<file path="config.mk">
export PLATFORM = asap7
export DESIGN_NAME = approx_mult_pipe
export DESIGN_NICKNAME = d
export VERILOG_FILES = /design/src/rtl/approx_mult_pipe.sv
export SDC_FILE = /design/constraint.sdc
export NUM_CORES = 1
export LEC_CHECK = 0
export ABC_AREA = 1
export BUFFER_PORTS_ARGS = -buffer_cell BUFx2_ASAP7_75t_R
export CELL_PAD_IN_SITES_DETAIL_PLACEMENT = 0
export CELL_PAD_IN_SITES_GLOBAL_PLACEMENT = 1
export CORE_ASPECT_RATIO = 0.8
export CORE_MARGIN = 1
export CORE_UTILIZATION = 44
export CORNER = WC
export CTS_BUF_LIST = BUFx4_ASAP7_75t_R BUFx8_ASAP7_75t_R
export DETAILED_ROUTE_END_ITERATION = 6
export GPL_TIMING_DRIVEN = 0
export PLACE_DENSITY = 0.89
export SYNTH_ARGS = -nofsm -noshare
export SYNTH_HDL_FRONTEND = slang
export SYNTH_SLANG_ARGS = --single-unit
export TNS_END_PERCENT = 100
</file>
<file path="constraint.sdc">
# times in ps, capacitances in fF
create_clock -name clk -period 940 [get_ports clk]
set_input_delay 188 -clock clk [delete_from_list [all_inputs] [get_ports clk]]
set_output_delay 188 -clock clk [all_outputs]
set_load 5 [all_outputs]
</file>
<file path="src/rtl/approx_mult_pipe.sv">
// Two-stage valid/ready pipelined unsigned multiplier with selectable exact/approximate product.
// Define APPROX_ERR_MON_EN to compile in the approximation error monitor (clr_stats, err_cnt, err_sum).
module approx_mult_pipe #(
  parameter int unsigned WIDTH = 8,
  parameter int unsigned L     = 4,
  parameter int unsigned K     = WIDTH
) (
  input  logic               clk,
  input  logic               rst,
  input  logic               in_valid,
  output logic               in_ready,
  input  logic [WIDTH-1:0]   x,
  input  logic [WIDTH-1:0]   y,
  input  logic               mode,
  output logic               out_valid,
  input  logic               out_ready,
  output logic [2*WIDTH-1:0] z
`ifdef APPROX_ERR_MON_EN
  ,
  input  logic               clr_stats,
  output logic [31:0]        err_cnt,
  output logic [47:0]        err_sum
`endif
);

  localparam int unsigned PW = 2 * WIDTH;

  logic          s1_valid_q, s1_valid_d;
  logic          s1_mode_q, s1_mode_d;
  logic [PW-1:0] s1_hi_q, s1_hi_d;
  logic [PW-1:0] s1_lo_kept_q, s1_lo_kept_d;
  logic [PW-1:0] s1_lo_full_q, s1_lo_full_d;
  logic          s2_valid_q, s2_valid_d;
  logic [PW-1:0] z_q, z_d;

  logic          s2_adv, s1_adv, accept;
  logic [PW-1:0] pp_hi, pp_kept, pp_full;

`ifdef APPROX_ERR_MON_EN
  logic [PW-1:0] s2_exact_q, s2_exact_d;
  logic          s2_mode_q, s2_mode_d;
  logic [31:0]   err_cnt_q, err_cnt_d;
  logic [47:0]   err_sum_q, err_sum_d;
  logic [PW-1:0] err;
  logic [64:0]   sum_wide;
`endif

  // Rows i >= L form the exact upper product; low rows are summed both in full
  // (for exact mode) and with columns below K dropped (for approximate mode).
  always_comb begin
    pp_hi   = '0;
    pp_kept = '0;
    pp_full = '0;
    for (int unsigned i = 0; i < WIDTH; i++) begin
      if (x[i]) begin
        if (i < L) begin
          pp_full = pp_full + (PW'(y) << i);
          for (int unsigned j = 0; j < WIDTH; j++) begin
            if (y[j] && (i + j >= K)) pp_kept = pp_kept + (PW'(1) << (i + j));
          end
        end else begin
          pp_hi = pp_hi + (PW'(y) << i);
        end
      end
    end
  end

  always_comb begin
    s2_adv   = !s2_valid_q || out_ready;
    s1_adv   = !s1_valid_q || s2_adv;
    in_ready = !rst && s1_adv;
    accept   = in_valid && in_ready;

    s1_valid_d   = s1_valid_q;
    s1_mode_d    = s1_mode_q;
    s1_hi_d      = s1_hi_q;
    s1_lo_kept_d = s1_lo_kept_q;
    s1_lo_full_d = s1_lo_full_q;
    s2_valid_d   = s2_valid_q;
    z_d          = z_q;

    if (s1_adv) begin
      s1_valid_d = accept;
      if (accept) begin
        s1_mode_d    = mode;
        s1_hi_d      = pp_hi;
        s1_lo_kept_d = pp_kept;
        s1_lo_full_d = pp_full;
      end
    end

    if (s2_adv) begin
      s2_valid_d = s1_valid_q;
      if (s1_valid_q) z_d = s1_hi_q + (s1_mode_q ? s1_lo_full_q : s1_lo_kept_q);
    end
  end

`ifdef APPROX_ERR_MON_EN
  always_comb begin
    s2_exact_d = s2_exact_q;
    s2_mode_d  = s2_mode_q;
    if (s2_adv && s1_valid_q) begin
      s2_exact_d = s1_hi_q + s1_lo_full_q;
      s2_mode_d  = s1_mode_q;
    end

    err       = s2_exact_q - z_q;
    sum_wide  = {17'b0, err_sum_q} + 65'(err);
    err_cnt_d = err_cnt_q;
    err_sum_d = err_sum_q;
    if (clr_stats) begin
      err_cnt_d = '0;
      err_sum_d = '0;
    end else if (s2_valid_q && out_ready && !s2_mode_q) begin
      if (err != '0 && err_cnt_q != '1) err_cnt_d = err_cnt_q + 32'd1;
      err_sum_d = (sum_wide[64:48] != '0) ? '1 : sum_wide[47:0];
    end
  end
`endif

  always_ff @(posedge clk) begin
    if (rst) begin
      s1_valid_q   <= '0;
      s1_mode_q    <= '0;
      s1_hi_q      <= '0;
      s1_lo_kept_q <= '0;
      s1_lo_full_q <= '0;
      s2_valid_q   <= '0;
      z_q          <= '0;
`ifdef APPROX_ERR_MON_EN
      s2_exact_q   <= '0;
      s2_mode_q    <= '0;
      err_cnt_q    <= '0;
      err_sum_q    <= '0;
`endif
    end else begin
      s1_valid_q   <= s1_valid_d;
      s1_mode_q    <= s1_mode_d;
      s1_hi_q      <= s1_hi_d;
      s1_lo_kept_q <= s1_lo_kept_d;
      s1_lo_full_q <= s1_lo_full_d;
      s2_valid_q   <= s2_valid_d;
      z_q          <= z_d;
`ifdef APPROX_ERR_MON_EN
      s2_exact_q   <= s2_exact_d;
      s2_mode_q    <= s2_mode_d;
      err_cnt_q    <= err_cnt_d;
      err_sum_q    <= err_sum_d;
`endif
    end
  end

  assign out_valid = s2_valid_q;
  assign z         = z_q;
`ifdef APPROX_ERR_MON_EN
  assign err_cnt   = err_cnt_q;
  assign err_sum   = err_sum_q;
`endif

endmodule
</file>
<file path="asap7_excerpts/config.mk">
# From asap7/config.mk (excerpt)
# A value set with ?= is a default, which the design's own settings replace.
export DONT_USE_CELLS          = *x1p*_ASAP7* *xp*_ASAP7*
export DONT_USE_CELLS          += SDF* ICG*
export MIN_ROUTING_LAYER       ?= M2
export MIN_CLK_ROUTING_LAYER   ?= M4
export MAX_ROUTING_LAYER       ?= M7
</file>
<file path="asap7_excerpts/tech.lef">
# From asap7/lef/asap7_tech_1x_201209.lef (excerpt)
LAYER M2
  TYPE ROUTING ;
  DIRECTION HORIZONTAL ;
  WIDTH 0.018 ;
  PITCH 0.045 0.036 ;
END M2
LAYER M3
  TYPE ROUTING ;
  DIRECTION VERTICAL ;
  PITCH 0.036 ;
  WIDTH 0.018 ;
END M3
LAYER M4
  TYPE ROUTING ;
  DIRECTION HORIZONTAL ;
  PITCH 0.048 ;
  WIDTH 0.024 ;
END M4
LAYER M5
  TYPE ROUTING ;
  DIRECTION VERTICAL ;
  PITCH 0.048 ;
  WIDTH 0.024 ;
END M5
LAYER M6
  TYPE ROUTING ;
  DIRECTION HORIZONTAL ;
  PITCH 0.064 ;
  WIDTH 0.032 ;
END M6
LAYER M7
  TYPE ROUTING ;
  DIRECTION VERTICAL ;
  PITCH 0.064 ;
  WIDTH 0.032 ;
  TYPE ROUTING ;
  DIRECTION VERTICAL ;
END M7
# From asap7/lef/asap7sc7p5t_28_R_1x_220121a.lef (excerpt)
SITE asap7sc7p5t
  CLASS CORE ;
  SIZE 0.054 BY 0.270 ;
END asap7sc7p5t
</file>
<file path="asap7_excerpts/setRC.tcl">
# From asap7/setRC.tcl (excerpt)
# Resistance in kohm and capacitance in fF, per um of wire. Final timing uses extracted values instead.
set_layer_rc -layer M2 -resistance 4.62311E-02 -capacitance 1.84542E-01
set_layer_rc -layer M3 -resistance 3.63251E-02 -capacitance 1.53955E-01
set_layer_rc -layer M4 -resistance 2.03083E-02 -capacitance 1.89434E-01
set_layer_rc -layer M5 -resistance 1.93005E-02 -capacitance 1.71593E-01
set_layer_rc -layer M6 -resistance 1.18619E-02 -capacitance 1.76146E-01
set_layer_rc -layer M7 -resistance 1.25311E-02 -capacitance 1.47030E-01
set_wire_rc -signal -resistance 3.23151E-02 -capacitance 1.73323E-01
set_wire_rc -clock -resistance 5.13971E-02 -capacitance 1.44549E-01
</file>
<file path="asap7_excerpts/cells.lib">
/* Parts of the Liberty data used for synthesis and timing (excerpt, values as in the source).
   Cells: for some kinds of gate, the type with the most total area after synthesis (run 1). It also
   covers part of the worst setup path after layout (run 1). Some of that path's arcs have their
   delay table, with only the index points near the path's slews and loads. Where several tables fit
   an arc's edges, the slowest sets its delay; tables that set no delay on this path are left out.
   All files have the units and conditions of the first. Other cells, attributes and tables are
   omitted. */
/* asap7/lib/NLDM/asap7sc7p5t_AO_RVT_SS_nldm_211120.lib.gz */
library (asap7sc7p5t_AO_RVT_SS_nldm_211120) {
  delay_model : table_lookup;
  capacitive_load_unit (1,ff);
  leakage_power_unit : "1pW";
  time_unit : "1ps";
  voltage_unit : "1V";
  nom_temperature : 100;
  nom_voltage : 0.63;
  operating_conditions (PVT_0P63V_100C) {
    process : 1;
    temperature : 100;
    voltage : 0.63;
  }
  lu_table_template (delay_template_7x7_x1) {
    variable_1 : input_net_transition;
    variable_2 : total_output_net_capacitance;
  }
  cell (AO32x1_ASAP7_75t_R) {
    area : 0.11664;
    pin (Y) {
      direction : output;
      function : "(A1 * A2 * A3) + (B1 * B2)";
      timing () {
        related_pin : "B1";
        timing_sense : positive_unate;
        timing_type : combinational;
        when : "(A1 * A2 * !A3 * B2)";
        cell_fall (delay_template_7x7_x1) {
          index_1 ("10, 20, 40");
          index_2 ("1.44, 2.88, 5.76");
          values ( \
            "48.8593, 57.5465, 72.7447", \
            "51.5442, 60.2453, 75.4225", \
            "57.7129, 66.4182, 81.6051" \
          );
        }
      }
    }
    pin (A1) {
      direction : input;
      capacitance : 0.466978;
      rise_capacitance : 0.464106;
      fall_capacitance : 0.466978;
    }
    pin (A2) {
      direction : input;
      capacitance : 0.382854;
      rise_capacitance : 0.382854;
      fall_capacitance : 0.380172;
    }
    pin (A3) {
      direction : input;
      capacitance : 0.431154;
      rise_capacitance : 0.431154;
      fall_capacitance : 0.427334;
    }
    pin (B1) {
      direction : input;
      capacitance : 0.415392;
      rise_capacitance : 0.415392;
      fall_capacitance : 0.415157;
    }
    pin (B2) {
      direction : input;
      capacitance : 0.373094;
      rise_capacitance : 0.373094;
      fall_capacitance : 0.368904;
    }
  }
  cell (AOI21x1_ASAP7_75t_R) {
    area : 0.11664;
    leakage_power () {
      value : 1808.77;
    }
    pin (Y) {
      direction : output;
      function : "(!A1 * !B) + (!A2 * !B)";
    }
    pin (A1) {
      direction : input;
      capacitance : 1.02945;
      rise_capacitance : 1.02081;
      fall_capacitance : 1.02945;
    }
    pin (A2) {
      direction : input;
      capacitance : 0.885352;
      rise_capacitance : 0.885352;
      fall_capacitance : 0.883103;
    }
    pin (B) {
      direction : input;
      capacitance : 1.06635;
      rise_capacitance : 1.06635;
      fall_capacitance : 1.06424;
    }
  }
}
/* asap7/lib/NLDM/asap7sc7p5t_INVBUF_RVT_SS_nldm_220122.lib.gz */
library (asap7sc7p5t_INVBUF_RVT_SS_nldm_211120) {
  lu_table_template (delay_template_7x7_x1) {
    variable_1 : input_net_transition;
    variable_2 : total_output_net_capacitance;
  }
  cell (BUFx6f_ASAP7_75t_R) {
    area : 0.1458;
    pin (Y) {
      direction : output;
      function : "A";
      timing () {
        related_pin : "A";
        timing_sense : positive_unate;
        timing_type : combinational;
        cell_rise (delay_template_7x7_x1) {
          index_1 ("10, 20, 40");
          index_2 ("2.88, 5.76");
          values ( \
            "22.4354, 26.2877", \
            "26.0903, 29.8465", \
            "32.6793, 36.4116" \
          );
        }
      }
    }
    pin (A) {
      direction : input;
      capacitance : 1.11924;
      rise_capacitance : 1.11924;
      fall_capacitance : 1.11802;
    }
  }
  cell (INVx2_ASAP7_75t_R) {
    area : 0.05832;
    pin (Y) {
      direction : output;
      function : "!A";
      timing () {
        related_pin : "A";
        timing_sense : negative_unate;
        timing_type : combinational;
        cell_rise (delay_template_7x7_x1) {
          index_1 ("10, 20");
          index_2 ("1.44, 2.88");
          values ( \
            "10.9434, 15.7006", \
            "14.43, 19.3887" \
          );
        }
      }
    }
    pin (A) {
      direction : input;
      capacitance : 1.10936;
      rise_capacitance : 1.10936;
      fall_capacitance : 1.10765;
    }
  }
}
/* asap7/lib/NLDM/asap7sc7p5t_OA_RVT_SS_nldm_211120.lib.gz */
library (asap7sc7p5t_OA_RVT_SS_nldm_211120) {
  lu_table_template (delay_template_7x7_x1) {
    variable_1 : input_net_transition;
    variable_2 : total_output_net_capacitance;
  }
  cell (OAI21x1_ASAP7_75t_R) {
    area : 0.11664;
    leakage_power () {
      value : 1909.21;
    }
    pin (Y) {
      direction : output;
      function : "(!A1 * !A2) + (!B)";
      timing () {
        related_pin : "A1";
        timing_sense : negative_unate;
        timing_type : combinational;
        cell_fall (delay_template_7x7_x1) {
          index_1 ("40, 80, 160");
          index_2 ("0.72, 1.44");
          values ( \
            "17.9391, 22.0894", \
            "23.0167, 28.4098", \
            "29.6326, 37.0388" \
          );
        }
      }
    }
    pin (A1) {
      direction : input;
      capacitance : 1.02824;
      rise_capacitance : 1.02824;
      fall_capacitance : 1.01848;
    }
    pin (A2) {
      direction : input;
      capacitance : 0.874367;
      rise_capacitance : 0.874367;
      fall_capacitance : 0.872499;
    }
    pin (B) {
      direction : input;
      capacitance : 1.16756;
      rise_capacitance : 1.16664;
      fall_capacitance : 1.16756;
    }
  }
}
/* asap7/lib/NLDM/asap7sc7p5t_SEQ_RVT_SS_nldm_220123.lib */
library (asap7sc7p5t_SEQ_RVT_SS_nldm_220123) {
  cell (DFFHQNx1_ASAP7_75t_R) {
    area : 0.2916;
    leakage_power () {
      value : 3148.24;
    }
    pin (QN) {
      direction : output;
      function : "IQN";
    }
    pin (CLK) {
      direction : input;
      capacitance : 0.446638;
      rise_capacitance : 0.446567;
      fall_capacitance : 0.446638;
    }
    pin (D) {
      direction : input;
      capacitance : 0.524726;
      rise_capacitance : 0.524726;
      fall_capacitance : 0.518657;
    }
    ff (IQN,IQNN) {
      clocked_on : "CLK";
      next_state : "!D";
    }
  }
}
/* asap7/lib/NLDM/asap7sc7p5t_SIMPLE_RVT_SS_nldm_211120.lib.gz */
library (asap7sc7p5t_SIMPLE_RVT_SS_nldm_211120) {
  lu_table_template (delay_template_7x7_x1) {
    variable_1 : input_net_transition;
    variable_2 : total_output_net_capacitance;
  }
  cell (FAx1_ASAP7_75t_R) {
    area : 0.20412;
    pin (CON) {
      direction : output;
      function : "(!A * !B) + (!A * !CI) + (!B * !CI)";
      timing () {
        related_pin : "B";
        timing_sense : negative_unate;
        timing_type : combinational;
        when : "(A * !CI)";
        cell_fall (delay_template_7x7_x1) {
          index_1 ("20, 40, 80, 160, 320");
          index_2 ("0.72, 1.44, 2.88");
          values ( \
            "27.1778, 33.797, 46.5615", \
            "33.8558, 40.5601, 53.4669", \
            "44.6751, 53.2477, 67.4254", \
            "59.0728, 70.7241, 89.9489", \
            "78.7214, 94.3985, 120.007" \
          );
        }
      }
    }
    pin (SN) {
      direction : output;
      function : "(A * B * !CI) + (A * !B * CI) + (!A * B * CI) + (!A * !B * !CI)";
    }
    pin (A) {
      direction : input;
      capacitance : 1.68142;
      rise_capacitance : 1.68142;
      fall_capacitance : 1.67812;
    }
    pin (B) {
      direction : input;
      capacitance : 1.83977;
      rise_capacitance : 1.83875;
      fall_capacitance : 1.83977;
    }
    pin (CI) {
      direction : input;
      capacitance : 1.3961;
      rise_capacitance : 1.3915;
      fall_capacitance : 1.3961;
    }
  }
}
</file>
The excerpt's cells in the synthesized netlist (run 1)
- cells by type (library cell ; count ; total area (um^2)):
    DFFHQNx1 ; 47 ; 13.705
    OAI21x1 ; 49 ; 5.715
    AOI21x1 ; 47 ; 5.482
    FAx1 ; 21 ; 4.287
    AO32x1 ; 12 ; 1.400
    INVx2 ; 11 ; 0.642
    BUFx6f ; 4 ; 0.583
    types not in the excerpt (28) ; 474 ; 41.932
    total ; 665 ; 73.746

Slew, load and delay along the final worst setup path (run 1)
With extracted wires. A load is pins plus wire; the timer also models wire resistance, so a delay can differ from the table's value at that load.
- path type: input to register
- arrival at the input port: 188.0 ps
- arcs (library cell ; timing arc ; edge in and out ; wire delay to the input (ps) ; input slew (ps) ; fanout ; output load (fF) ; cell delay (ps)):
    BUFx12f ; A->Y ; rise->rise ; 0.1 ; 0.3 ; 2 ; 3.65 ; 17.5
    BUFx12f ; A->Y ; rise->rise ; 1.0 ; 11.7 ; 4 ; 4.63 ; 22.6
    BUFx6f ; A->Y ; rise->rise ; 0.4 ; 12.5 ; 1 ; 2.10 ; 22.2
    NAND2x2 ; B->Y ; rise->fall ; 0.3 ; 11.4 ; 2 ; 1.93 ; 12.4
    INVx2 ; A->Y ; fall->rise ; 0.2 ; 14.4 ; 1 ; 1.26 ; 11.8
    OAI21x1 ; B->Y ; rise->fall ; 0.1 ; 13.2 ; 2 ; 2.07 ; 20.1
    NOR2x1 ; B->Y ; fall->rise ; 0.2 ; 29.4 ; 2 ; 1.67 ; 25.4
    NOR2x1 ; B->Y ; rise->fall ; 0.1 ; 34.0 ; 1 ; 0.52 ; 17.7
    AO32x1 ; B1->Y ; fall->fall ; 0.0 ; 25.5 ; 2 ; 3.60 ; 65.2
    FAx1 ; A->CON ; fall->rise ; 1.0 ; 48.3 ; 2 ; 1.39 ; 49.8
    INVx1 ; A->Y ; rise->fall ; 0.1 ; 73.3 ; 1 ; 1.69 ; 32.7
    FAx1 ; A->SN ; fall->rise ; 0.0 ; 35.1 ; 1 ; 1.06 ; 68.8
    NOR2x1 ; B->Y ; rise->fall ; 0.1 ; 71.7 ; 1 ; 0.58 ; 25.1
    AO21x2 ; B->Y ; fall->fall ; 0.0 ; 26.1 ; 2 ; 2.42 ; 47.1
    FAx1 ; A->CON ; fall->rise ; 0.3 ; 23.6 ; 1 ; 1.93 ; 50.3
    FAx1 ; B->CON ; rise->fall ; 0.1 ; 87.1 ; 1 ; 0.69 ; 45.6
    INVx1 ; A->Y ; fall->rise ; 0.0 ; 47.5 ; 1 ; 1.86 ; 31.7
    FAx1 ; B->CON ; rise->fall ; 0.1 ; 39.0 ; 2 ; 1.26 ; 38.5
    INVx1 ; A->Y ; fall->rise ; 0.1 ; 49.3 ; 1 ; 1.95 ; 32.8
    FAx1 ; B->CON ; rise->fall ; 0.2 ; 40.8 ; 2 ; 1.99 ; 45.7
    FAx1 ; CON->SN ; fall->rise ; 0.0 ; 62.5 ; 1 ; 1.07 ; 37.0
    OAI21x1 ; A1->Y ; rise->fall ; 0.1 ; 75.1 ; 1 ; 0.61 ; 21.6
    AO21x1 ; B->Y ; fall->fall ; 0.0 ; 26.7 ; 1 ; 1.27 ; 39.9
    AOI21x1 ; A1->Y ; fall->rise ; 0.1 ; 21.4 ; 1 ; 0.69 ; 18.1
- arrival time: 992.2 ps
- required time: 998.5 ps
- slack: 6.3 ps

==> reports/qor.yml, run 1 <==
status: "completed"
cts.htree.levels: 2
postSynthRegisterBits: 47
clock_sinks: 47
r2r_end: "z[15]"
tightestPinTransition_ps: 126
drc: 0
synthFlopType: "DFFHQNx1"
top_level_ports: 39
die_width_um: 16.5
p_per_area_mw_per_mm2: 2080
hold_depth: 1
grtUsageTotal: 0.0817
yosys.area.top_type_share: 0.186
postSynth.asyncResetShare: 0
grt_pass1_vias: 5094
drt_first_pass_iters: 4
peakVddDrop_mv: 0.786
critical_path_class: "in -> reg"
cts_tree: "built"
worst_ep_arrival_time_ps: 992
gp_congestion: 0.562
hold_end: "z[7]"
drt_wl_total_um: 1450
fmax_ghz: 1.07
maxSlewViolCount: 0
regToRegStartpoint: "s1_mode_q"
leakage_nw: 953
synth_top_cell_by_area: "DFFHQNx1"
synth.area.top_cells: "DFFHQNx1 19%, OAI21x1 7.8%, AOI21x1 7.4%"
avgSynthCellArea_um2: 0.111
grt_pass1_wl_um: 2400
hp-start: "z[7]"
netlist_instances: 665
final.min_clock_period_ps: 934
synth_most_common_cell: "INVx1"
fin_cells: 822
synth_nets: 707
insertion_delay_ps: 83
routed_via_density: 6.64
hp-class: "reg -> reg"
cap_violations: 0
dp.cells: 780
nets: 779
relSlewSlack: 0.607
place_area_um2: 79.3
routed-via-count: 5461
grt_max_degree: 14
final_area_um2: 84.2
synth_common_cells: "90 x INVx1, 59 x NAND2x1, 55 x AO21x1"
fin_skew_ps: 5.22
reg2reg_depth: 15
clockBufferDepth: 2
area_growth_pct: 14.1
yosys_warnings: 1
grt_setup_unrepaired: "yes"
die_area_um2: 224
critPathLaunchType: "input port"
ys_seq_area_frac: 0.186
fin_tns_setup_ps: 0
hold_viol: 0
synth_cell_type_count: 35
worstSetupEndpointType: "flip-flop"
setup-violations-final: 0
antenna_cells: 0
die_y_um: 13.6
numCtsBuffers: 5
wl_per_cell_um: 1.77
core.rowCount: 42
grt_remaining_overflow: 0
root_buffer: "BUFx4"
critPathRequiredTime_ps: 999
io_buffers: 31
drt_iter0_markers: 86
clk_pin_slew_ps: 37
hpwl_um: 1170
period_share: 0.993
worstPathMaxFanout: 4
core_um2: 164
initial_utilization: 0.451
syn_area_um2: 73.7
ff2ff_setup_slack_ps: 244
ant_nets: 0
drive_above_1_share: 0.397
-- worst max path at each step --
stage	start	end	slack [ps]
2_1_floorplan	x[4]	s1_hi_q[11]	-62
6_report	y[1]	s1_hi_q[11]	6
4_1_cts	y[2]	s1_lo_full_q[10]	-18
5_1_grt	y[2]	s1_hi_q[11]	-25
3_3_place_gp	y[1]	s1_hi_q[11]	-177
3_5_place_dp	y[1]	s1_hi_q[11]	-186
-- cell type report --
cell class | instances | area, um2
fill | 849 | 79.3
multi-input combinational | 459 | 51.1
sequential | 47 | 13.7
timing repair buffer | 68 | 6.09
inverter | 106 | 5.23
buffer | 49 | 4.56
tap | 84 | 2.45
clock buffer | 8 | 0.962
tie | 1 | 0.0437
-- logic make-up (layout without fill, tap and decap cells) --
family,count (synthesis),in the layout,synth area share
AOI/OAI and AO/OA,215,215,0.310
and+or+nand+nor,182,182,0.231
buffers and inverters,158,231,0.126
other,1,1,0.000593
adders and majority gates,26,26,0.0670
DFF,47,47,0.186
xor gates and xnor gates,36,36,0.0787
-- power breakdown --
part / total [mW] / switching (mW) / internal (mW)
clock: 0.0284 / 0.0138 / 0.0146
combinational: 0.0926 / 0.0483 / 0.0435
sequential: 0.0542 / 0.00203 / 0.0520
total: 0.175 / 0.0642 / 0.110
-- critical path, cell delays in order --
cell	delay (ps)
BUFx12f	18
BUFx12f	23
BUFx6f	22
NAND2x2	12
INVx2	12
OAI21x1	20
NOR2x1	25
NOR2x1	18
AO32x1	65
FAx1	50
INVx1	33
FAx1	69
NOR2x1	25
AO21x2	47
FAx1	50
FAx1	46
INVx1	32
FAx1	39
INVx1	33
FAx1	83
OAI21x1	22
AO21x1	40
AOI21x1	18
-- metrics by stage --
stage,util,hold WS [ps],power (mW),setup WS (ps)
final,0.515,78.9,0.175,6.33
after global routing,0.515,83.8,0.182,-25.4
after CTS,0.510,78.4,0.174,-18.2
after detailed placement,0.485,78.6,0.143,-186
after global placement,0.485,77.6,0.142,-177
after floorplan,-,75.6,0.133,-62.3
-- state kept, by name, indices dropped and copies added (netlist names) --
| register | cells |
|---|---|
| out_valid | 1 |
| s1_mode_q | 1 |
| s1_valid_q | 1 |
| s1_lo_full_q | 12 |
| s1_lo_kept_q | 4 |
| s1_hi_q | 12 |
| z | 16 |
-- cell usage in the layout, fill, tap and decap left out, types with 2 or more instances in the layout --
master    instances
AND3x1            8
OR2x2             5
OR3x1             7
OA21x2           42
INVx4             2
DFFHQNx1         47
AO21x1           54
NAND2x1          56
FAx1             21
NAND2x2           6
OAI21x1          49
NAND3x2           2
BUFx3             9
AND2x2           37
MAJx2             5
INVx2            14
NOR2x1           49
XNOR2x2           6
BUFx2            93
INVx1            85
BUFx8             2
INVx3             3
BUFx12f           8
OA211x2           9
BUFx4             6
BUFx6f            6
AOI21x1          47
AND2x4            4
AO32x1           12
NOR3x1            2
XOR2x2           29
NAND3x1           5
-- layer usage --
metal / wire, um / track usage / vias up
M1: - / - / 2216
M2: 615 / 0.203 / 3002
M3: 700 / 0.166 / 228
M4: 117 / 0.0137 / 15
M5: 18 / 0.0109 / 0
M6: 0 / 0 / 0
M7: 0 / 0 / -
-- what timing repair did --
action / 4_1_cts / 5_1_grt
setup endpoints to repair: 11 / 8
pin swaps: 31 / 30
resized for setup: 26 / 10
setup buffers: 28 / 10
hold buffers: 0 / 0
Note: power is estimated with default switching activity, not from simulation.
==> run 2, diff against run 1 <==
- MAX_ROUTING_LAYER: default -> M5
==> run 2 against run 1 <==
- worst hold slack about the same
- largest power group unchanged
- setup slack better by 1.7 ps
- via count decreased by 0.38%
- global-route usage increased by 2.5 points
- highest routed layer unchanged
- cell count unchanged
- power is essentially flat
- largest cell class unchanged
- first-iteration DRC count unchanged
- die area unchanged
- combinational power is essentially flat
- non-clock buffer count unchanged
==> reports/qor.yml, run 2 (synthesis results as in run 1) <==
area_growth_pct: 14.1  # unchanged
maxSlewViolCount: 0  # unchanged
initial_utilization: 0.451  # unchanged
nets: 779  # unchanged
p_comb_frac: 0.529  # about the same
grt_pass1_vias: 5092  # -0.039%
critPathSlowestCell: "FAx1"
wl_m2_um: 636  # +3.4%
largest_reg_flops: 16  # unchanged
cts_hold_buf: 0  # unchanged
numCtsBuffers: 5  # unchanged
clockBufferDepth: 2  # unchanged
grt_setup_unrepaired: "yes"
drc: 0  # unchanged
p_total_mw: 0.175  # about the same
core.rowCount: 42  # unchanged
seq_power_share: 0.309  # about the same
relSlewSlack: 0.603  # -0.00402
drt_wl_total_um: 1450  # +0.14%
leakage_nw: 953  # unchanged
gp_congestion: 0.613  # +9.2%
cap_violations: 0  # unchanged
final_common_cell: "BUFx2"
cp_cell_sequence: "BUFx12f, BUFx12f, BUFx6f, NAND2x2, INVx2, OAI21x1, NOR2x1, NOR2x1, AO32x1, FAx1, INVx1, FAx1, NOR2x1, AO21x2, FAx1, FAx1, INVx1, FAx1, INVx1, FAx1, OAI21x1, AO21x1, AOI21x1"
worstSetupEndpointType: "flip-flop"
drt_iter0_markers: 86  # unchanged
grtUsageTotal: 0.106  # +0.0246
clk_pin_slew_ps: 37  # about the same
grt_max_degree: 14  # unchanged
clockPowerShare: 0.162  # about the same
grt_remaining_overflow: 0  # unchanged
fillerInstances: 849  # unchanged
m4_length_um: 97  # -17%
critPathRequiredTime_ps: 999  # about the same
critPathLaunchType: "input port"
routed-via-count: 5440  # -0.38%
setup-violations-final: 0  # unchanged
root_buffer: "BUFx4"
hpwl_um: 1170  # unchanged
crit_top_cell: "FAx1"
layout_setup_ws_ps: 8.05  # +1.72 ps
internal_power_mw: 0.110  # about the same
period_share: 0.991  # -0.00183
tightestPinTransition_ps: 127  # +1.29 ps
die_width_um: 16.5  # unchanged
p_per_area_mw_per_mm2: 2080  # about the same
place_ws_ps: -186  # -0.148 ps
max_stage_delay_ps: 82  # about the same
insertion_delay_ps: 82  # about the same
hold_viol: 0  # unchanged
hp-class: "reg -> reg"
cts_tree: "built"
fmax_ghz: 1.07  # +0.18%
die_area_um2: 224  # unchanged
ant_nets: 0  # unchanged
antenna_cells: 0  # unchanged
io_buffers: 31  # unchanged
peakVddDrop_mv: 0.786  # about the same
critical_path_class: "in -> reg"
worstPathMaxFanout: 4  # unchanged
final.min_clock_period_ps: 932  # -1.72 ps
fin_skew_ps: 4.61  # -0.613 ps
core_um2: 164  # unchanged
worst_ep_arrival_time_ps: 991  # about the same
crit_buf_inv: 7  # unchanged
clock_sinks: 47  # unchanged
power_switching_share: 0.366  # about the same
cts.htree.levels: 2  # unchanged
grt_pass1_wl_um: 2400  # about the same
drt_first_pass_iters: 4  # unchanged
layout_common_cells: "93 x BUFx2, 85 x INVx1, 56 x NAND2x1"
top_level_ports: 39  # unchanged
status: "completed"
wl_per_cell_um: 1.77  # +0.14%
drive_above_1_share: 0.397  # unchanged
die_y_um: 13.6  # unchanged
routed-wl-m3_um: 699  # -0.14%
cp_top_family: "adder cells"
routed_via_density: 6.62  # -0.38%
p_switching_mw: 0.0642  # about the same
## run 2: repair_timing
item	4_1_cts	5_1_grt
hold endpoints to repair	0	0
setup endpoints to repair	11	8
setup buffers	28	10
pin swaps	31	30
resized for setup	26	10
## run 2: per-layer routing
metal	vias to the layer above	global-route usage	share of wire
M1	2215	-	-
M2	2980	0.205	0.44
M3	228	0.167	0.48
M4	17	0.0112	0.067
M5	0	0.0105	0.013
M6	0	-	0
M7	-	-	0
## run 2: power by group through the flow
stage / Sequential, mW / Combinational, mW / Clock, mW
finish: 0.0542 / 0.0927 / 0.0285
global route: 0.0543 / 0.0975 / 0.0299
CTS: 0.0542 / 0.0910 / 0.0285
detailed placement: 0.0561 / 0.0873 / 0
global placement: 0.0560 / 0.0862 / 0
floorplan: 0.0558 / 0.0773 / 0
## run 2: worst paths after layout
| check | startpoint | end | slack [ps] | depth (start not counted) |
|---|---|---|---|---|
| worst min register to register | z[7] | z[7] | 79 | 1 |
| worst max register to register | s1_mode_q | z[15] | 244 | 15 |
| worst max-delay path | y[1] | s1_hi_q[11] | 8 | 23 |
| worst min-delay path | z[7] | z[7] | 79 | 1 |
## run 2: per-stage QoR
| step | hold slack (ps) | cell area, um2 | TNS, ps | instances | utilization |
|---|---|---|---|---|---|
| finish | 78.9 | 84.2 | 0 | 822 | 0.515 |
| global route | 83.8 | 84.2 | -69.4 | 822 | 0.515 |
| CTS | 78.4 | 83.5 | -37.6 | 815 | 0.510 |
| detailed placement | 78.6 | 79.3 | -1663 | 780 | 0.485 |
| global placement | 77.6 | 79.3 | -1564 | 780 | 0.485 |
| floorplan | 75.6 | 74.6 | -329 | 665 | - |
## run 2: area by class of cell
class / count / area [um2] / share of cell area
buffer: 49 / 4.56 / 0.0542
clock buffer: 8 / 0.962 / 0.0114
sequential: 47 / 13.7 / 0.163
timing repair buffer: 68 / 6.09 / 0.0724
tie: 1 / 0.0437 / 0.000520
tap: 84 / 2.45 / 0.0291
multi-input combinational: 459 / 51.1 / 0.607
inverter: 106 / 5.23 / 0.0622
## run 2: worst register-to-register path: cells and delay by family (launching register included)
kind	cells	stage delay (ps)
adder cells (fa/ha/maj)	5	254
AND/OR/NAND/NOR	5	142
AO/OA/AOI/OAI	3	106
flip-flops	1	78
XOR/XNOR	1	51
buffers and inverters	1	49
==> run 3, diff against run 2 <==
- CORE_UTILIZATION: 44 -> 35
- PLACE_DENSITY: 0.89 -> 0.76
==> run 3 against run 2 <==
- wire length grew 6.4%
- clock power shrank 9.5%
- clock skew grew 2.9 ps
- first-iteration DRC count grew 9.3%
- fmax grew 0.16%
- largest cell class unchanged
- largest power group unchanged
- highest routed layer unchanged
==> reports/qor.yml, run 3 (synthesis results as in run 1) <==
drt_first_pass_iters: 3  # -1
status: "completed"
die_area_um2: 273  # +22%
drive_above_1_share: 0.405  # +0.00810
layout_common_cells: "102 x BUFx2, 84 x INVx1, 56 x NAND2x1"
setup-violations-final: 0  # unchanged
final_common_cell: "BUFx2"
nets: 784  # +0.64%
final.min_clock_period_ps: 931  # -1.45 ps
fillerInstances: 1046  # +23%
clockBufferDepth: 2  # unchanged
place_area_um2: 79.6  # +0.37%
hp-class: "reg -> reg"
critPathLaunchType: "input port"
use_m4: 0.0118  # +0.000522
max_stage_delay_ps: 83  # about the same
critical_path_class: "in -> reg"
critPathRequiredTime_ps: 1000  # about the same
relSlewSlack: 0.617  # +0.0139
p_total_mw: 0.173  # -1.1%
grt_remaining_overflow: 0  # unchanged
clock_sinks: 47  # unchanged
place_ws_ps: -188  # -1.91 ps
period_share: 0.990  # -0.00154
p_per_area_mw_per_mm2: 2040  # -2.0%
core.rowCount: 47  # +12%
peakVddDrop_mv: 1.10  # +40%
area_growth_pct: 15.1
leakage_nw: 959  # +0.59%
cts.htree.levels: 2  # unchanged
grt_setup_unrepaired: "yes"
top_usage_layer: "M2"
cts_tree: "built"
numCtsBuffers: 5  # unchanged
grtUsageTotal: 0.0900  # -0.0163
routed-via-count: 5425  # -0.28%
die_y_um: 15.0  # +10%
critPathSlowestCell: "FAx1"
drt_iter0_markers: 94  # +9.3%
final_area_um2: 84.9  # +0.88%
cp_cell_sequence: "BUFx12f, BUFx12f, AOI21x1, INVx1, NAND2x1, NOR2x1, NOR2x1, AO32x1, FAx1, INVx1, FAx1, NOR2x1, AO21x2, FAx1, FAx1, INVx1, FAx1, INVx1, FAx1, OAI21x1, AO21x1, AOI21x1"
maxSlewViolCount: 0  # unchanged
initial_utilization: 0.359  # -0.0923
io_buffers: 31  # unchanged
top_level_ports: 39  # unchanged
fmax_ghz: 1.07  # +0.16%
hold_ws_ps: 78.4  # -0.521 ps
use_m2: 0.187  # -0.0186
largest_reg_flops: 16  # unchanged
core_um2: 206  # +26%
fin_skew_ps: 7.50  # +2.89 ps
worstPathMaxFanout: 8  # +4
crit_top_cell: "FAx1"
cap_violations: 0  # unchanged
wl_per_cell_um: 1.85  # +4.5%
crit_buf_inv: 6  # -1
routed_via_density: 6.48  # -2.1%
insertion_delay_ps: 85  # +2 ps
ant_nets: 0  # unchanged
die_width_um: 18.2  # +11%
worst_ep_arrival_time_ps: 990  # about the same
grt_max_degree: 15  # +1
hold_viol: 0  # unchanged
clk_pin_slew_ps: 38  # about the same
cp_top_family: "adder cells"
layout_setup_ws_ps: 9.50  # +1.45 ps
hpwl_um: 1240  # +5.8%
grt_pass1_wl_um: 2470  # +3.2%
drt_wl_total_um: 1550  # +6.4%
root_buffer: "BUFx4"
drc: 0  # unchanged
tightestPinTransition_ps: 123  # -4.45 ps
antenna_cells: 0  # unchanged
gp_congestion: 0.602  # -1.8%
worstSetupEndpointType: "flip-flop"
grt_use_m3: 0.130  # -0.0370
grt_pass1_vias: 5038  # -1.1%
## run 3: cell count changes in the layout (fill, tap and decap cells not counted)
cell     before  now
BUFx2        93  102
AND2x4        4    5
BUFx12f       8   10
NOR2x2        1    3
BUFx6f        6    2
AND2x2       37   36
NOR2x1       49   47
INVx1        85   84
BUFx4         6    5
BUFx8         2    1
INVx2        14   17
BUFx3         9    7
## run 3: layer usage
metal  wire, um  vias up  share of wire
M5           20        0          0.013
M6            0        0              0
M7            0        -              0
M4          111       19          0.072
M2          707     2993           0.46
M1            -     2221              -
M3          707      192           0.46
## run 3: what timing repair did
item	CTS	global route
resized for setup	24	15
endpoints found under the setup margin	11	9
setup buffers	31	15
pin swaps	32	36
hold buffers	0	0
## run 3: area by class of cell
| cell class | count | area, um2 | share of cell area |
|---|---|---|---|
| multi-input cells | 459 | 51.3 | 0.604 |
| flip-flops and latches | 47 | 13.7 | 0.161 |
| repair buffers | 75 | 6.90 | 0.0812 |
| inverters | 106 | 5.23 | 0.0617 |
| plain buffers | 47 | 4.18 | 0.0493 |
| well taps | 94 | 2.74 | 0.0323 |
| clock buffers | 6 | 0.685 | 0.00807 |
| clock inverters | 2 | 0.131 | 0.00155 |
| tie cells | 1 | 0.0437 | 0.000515 |
## run 3: final timing paths
path,from,to,slack (ps),cells after the start
worst max register to register,s1_mode_q,z[15],241,14
worst min-delay path,z[7],z[7],78,1
worst max-delay path,x[4],s1_hi_q[11],9,22
worst min register to register,z[7],z[7],78,1
## run 3: worst register-to-register path: stages, from the launching register on
cell and delay, ps:
DFFHQNx1 81, BUFx2 49, INVx1 62, NAND2x1 36
FAx1 51, FAx1 60, FAx1 60, AO21x1 39
AND2x2 33, NAND2x1 14, AO21x1 38, FAx1 51
NAND2x1 25, XOR2x2 50, OA21x2 29
## run 3: power breakdown
part / internal [mW] / switching (mW) / leakage, nW
clock: 0.0109 / 0.0149 / 13.3
sequential: 0.0519 / 0.00210 / 128
combinational: 0.0438 / 0.0488 / 817
## run 3: metrics by stage
step | setup TNS (ps) | utilization | std cells
after global placement | -1659 | 0.387 | 790
final | 0 | 0.413 | 837
after global routing | -100 | 0.413 | 837
after CTS | -2.17 | 0.407 | 827
after detailed placement | -1791 | 0.387 | 790
after floorplan | -329 | - | 665
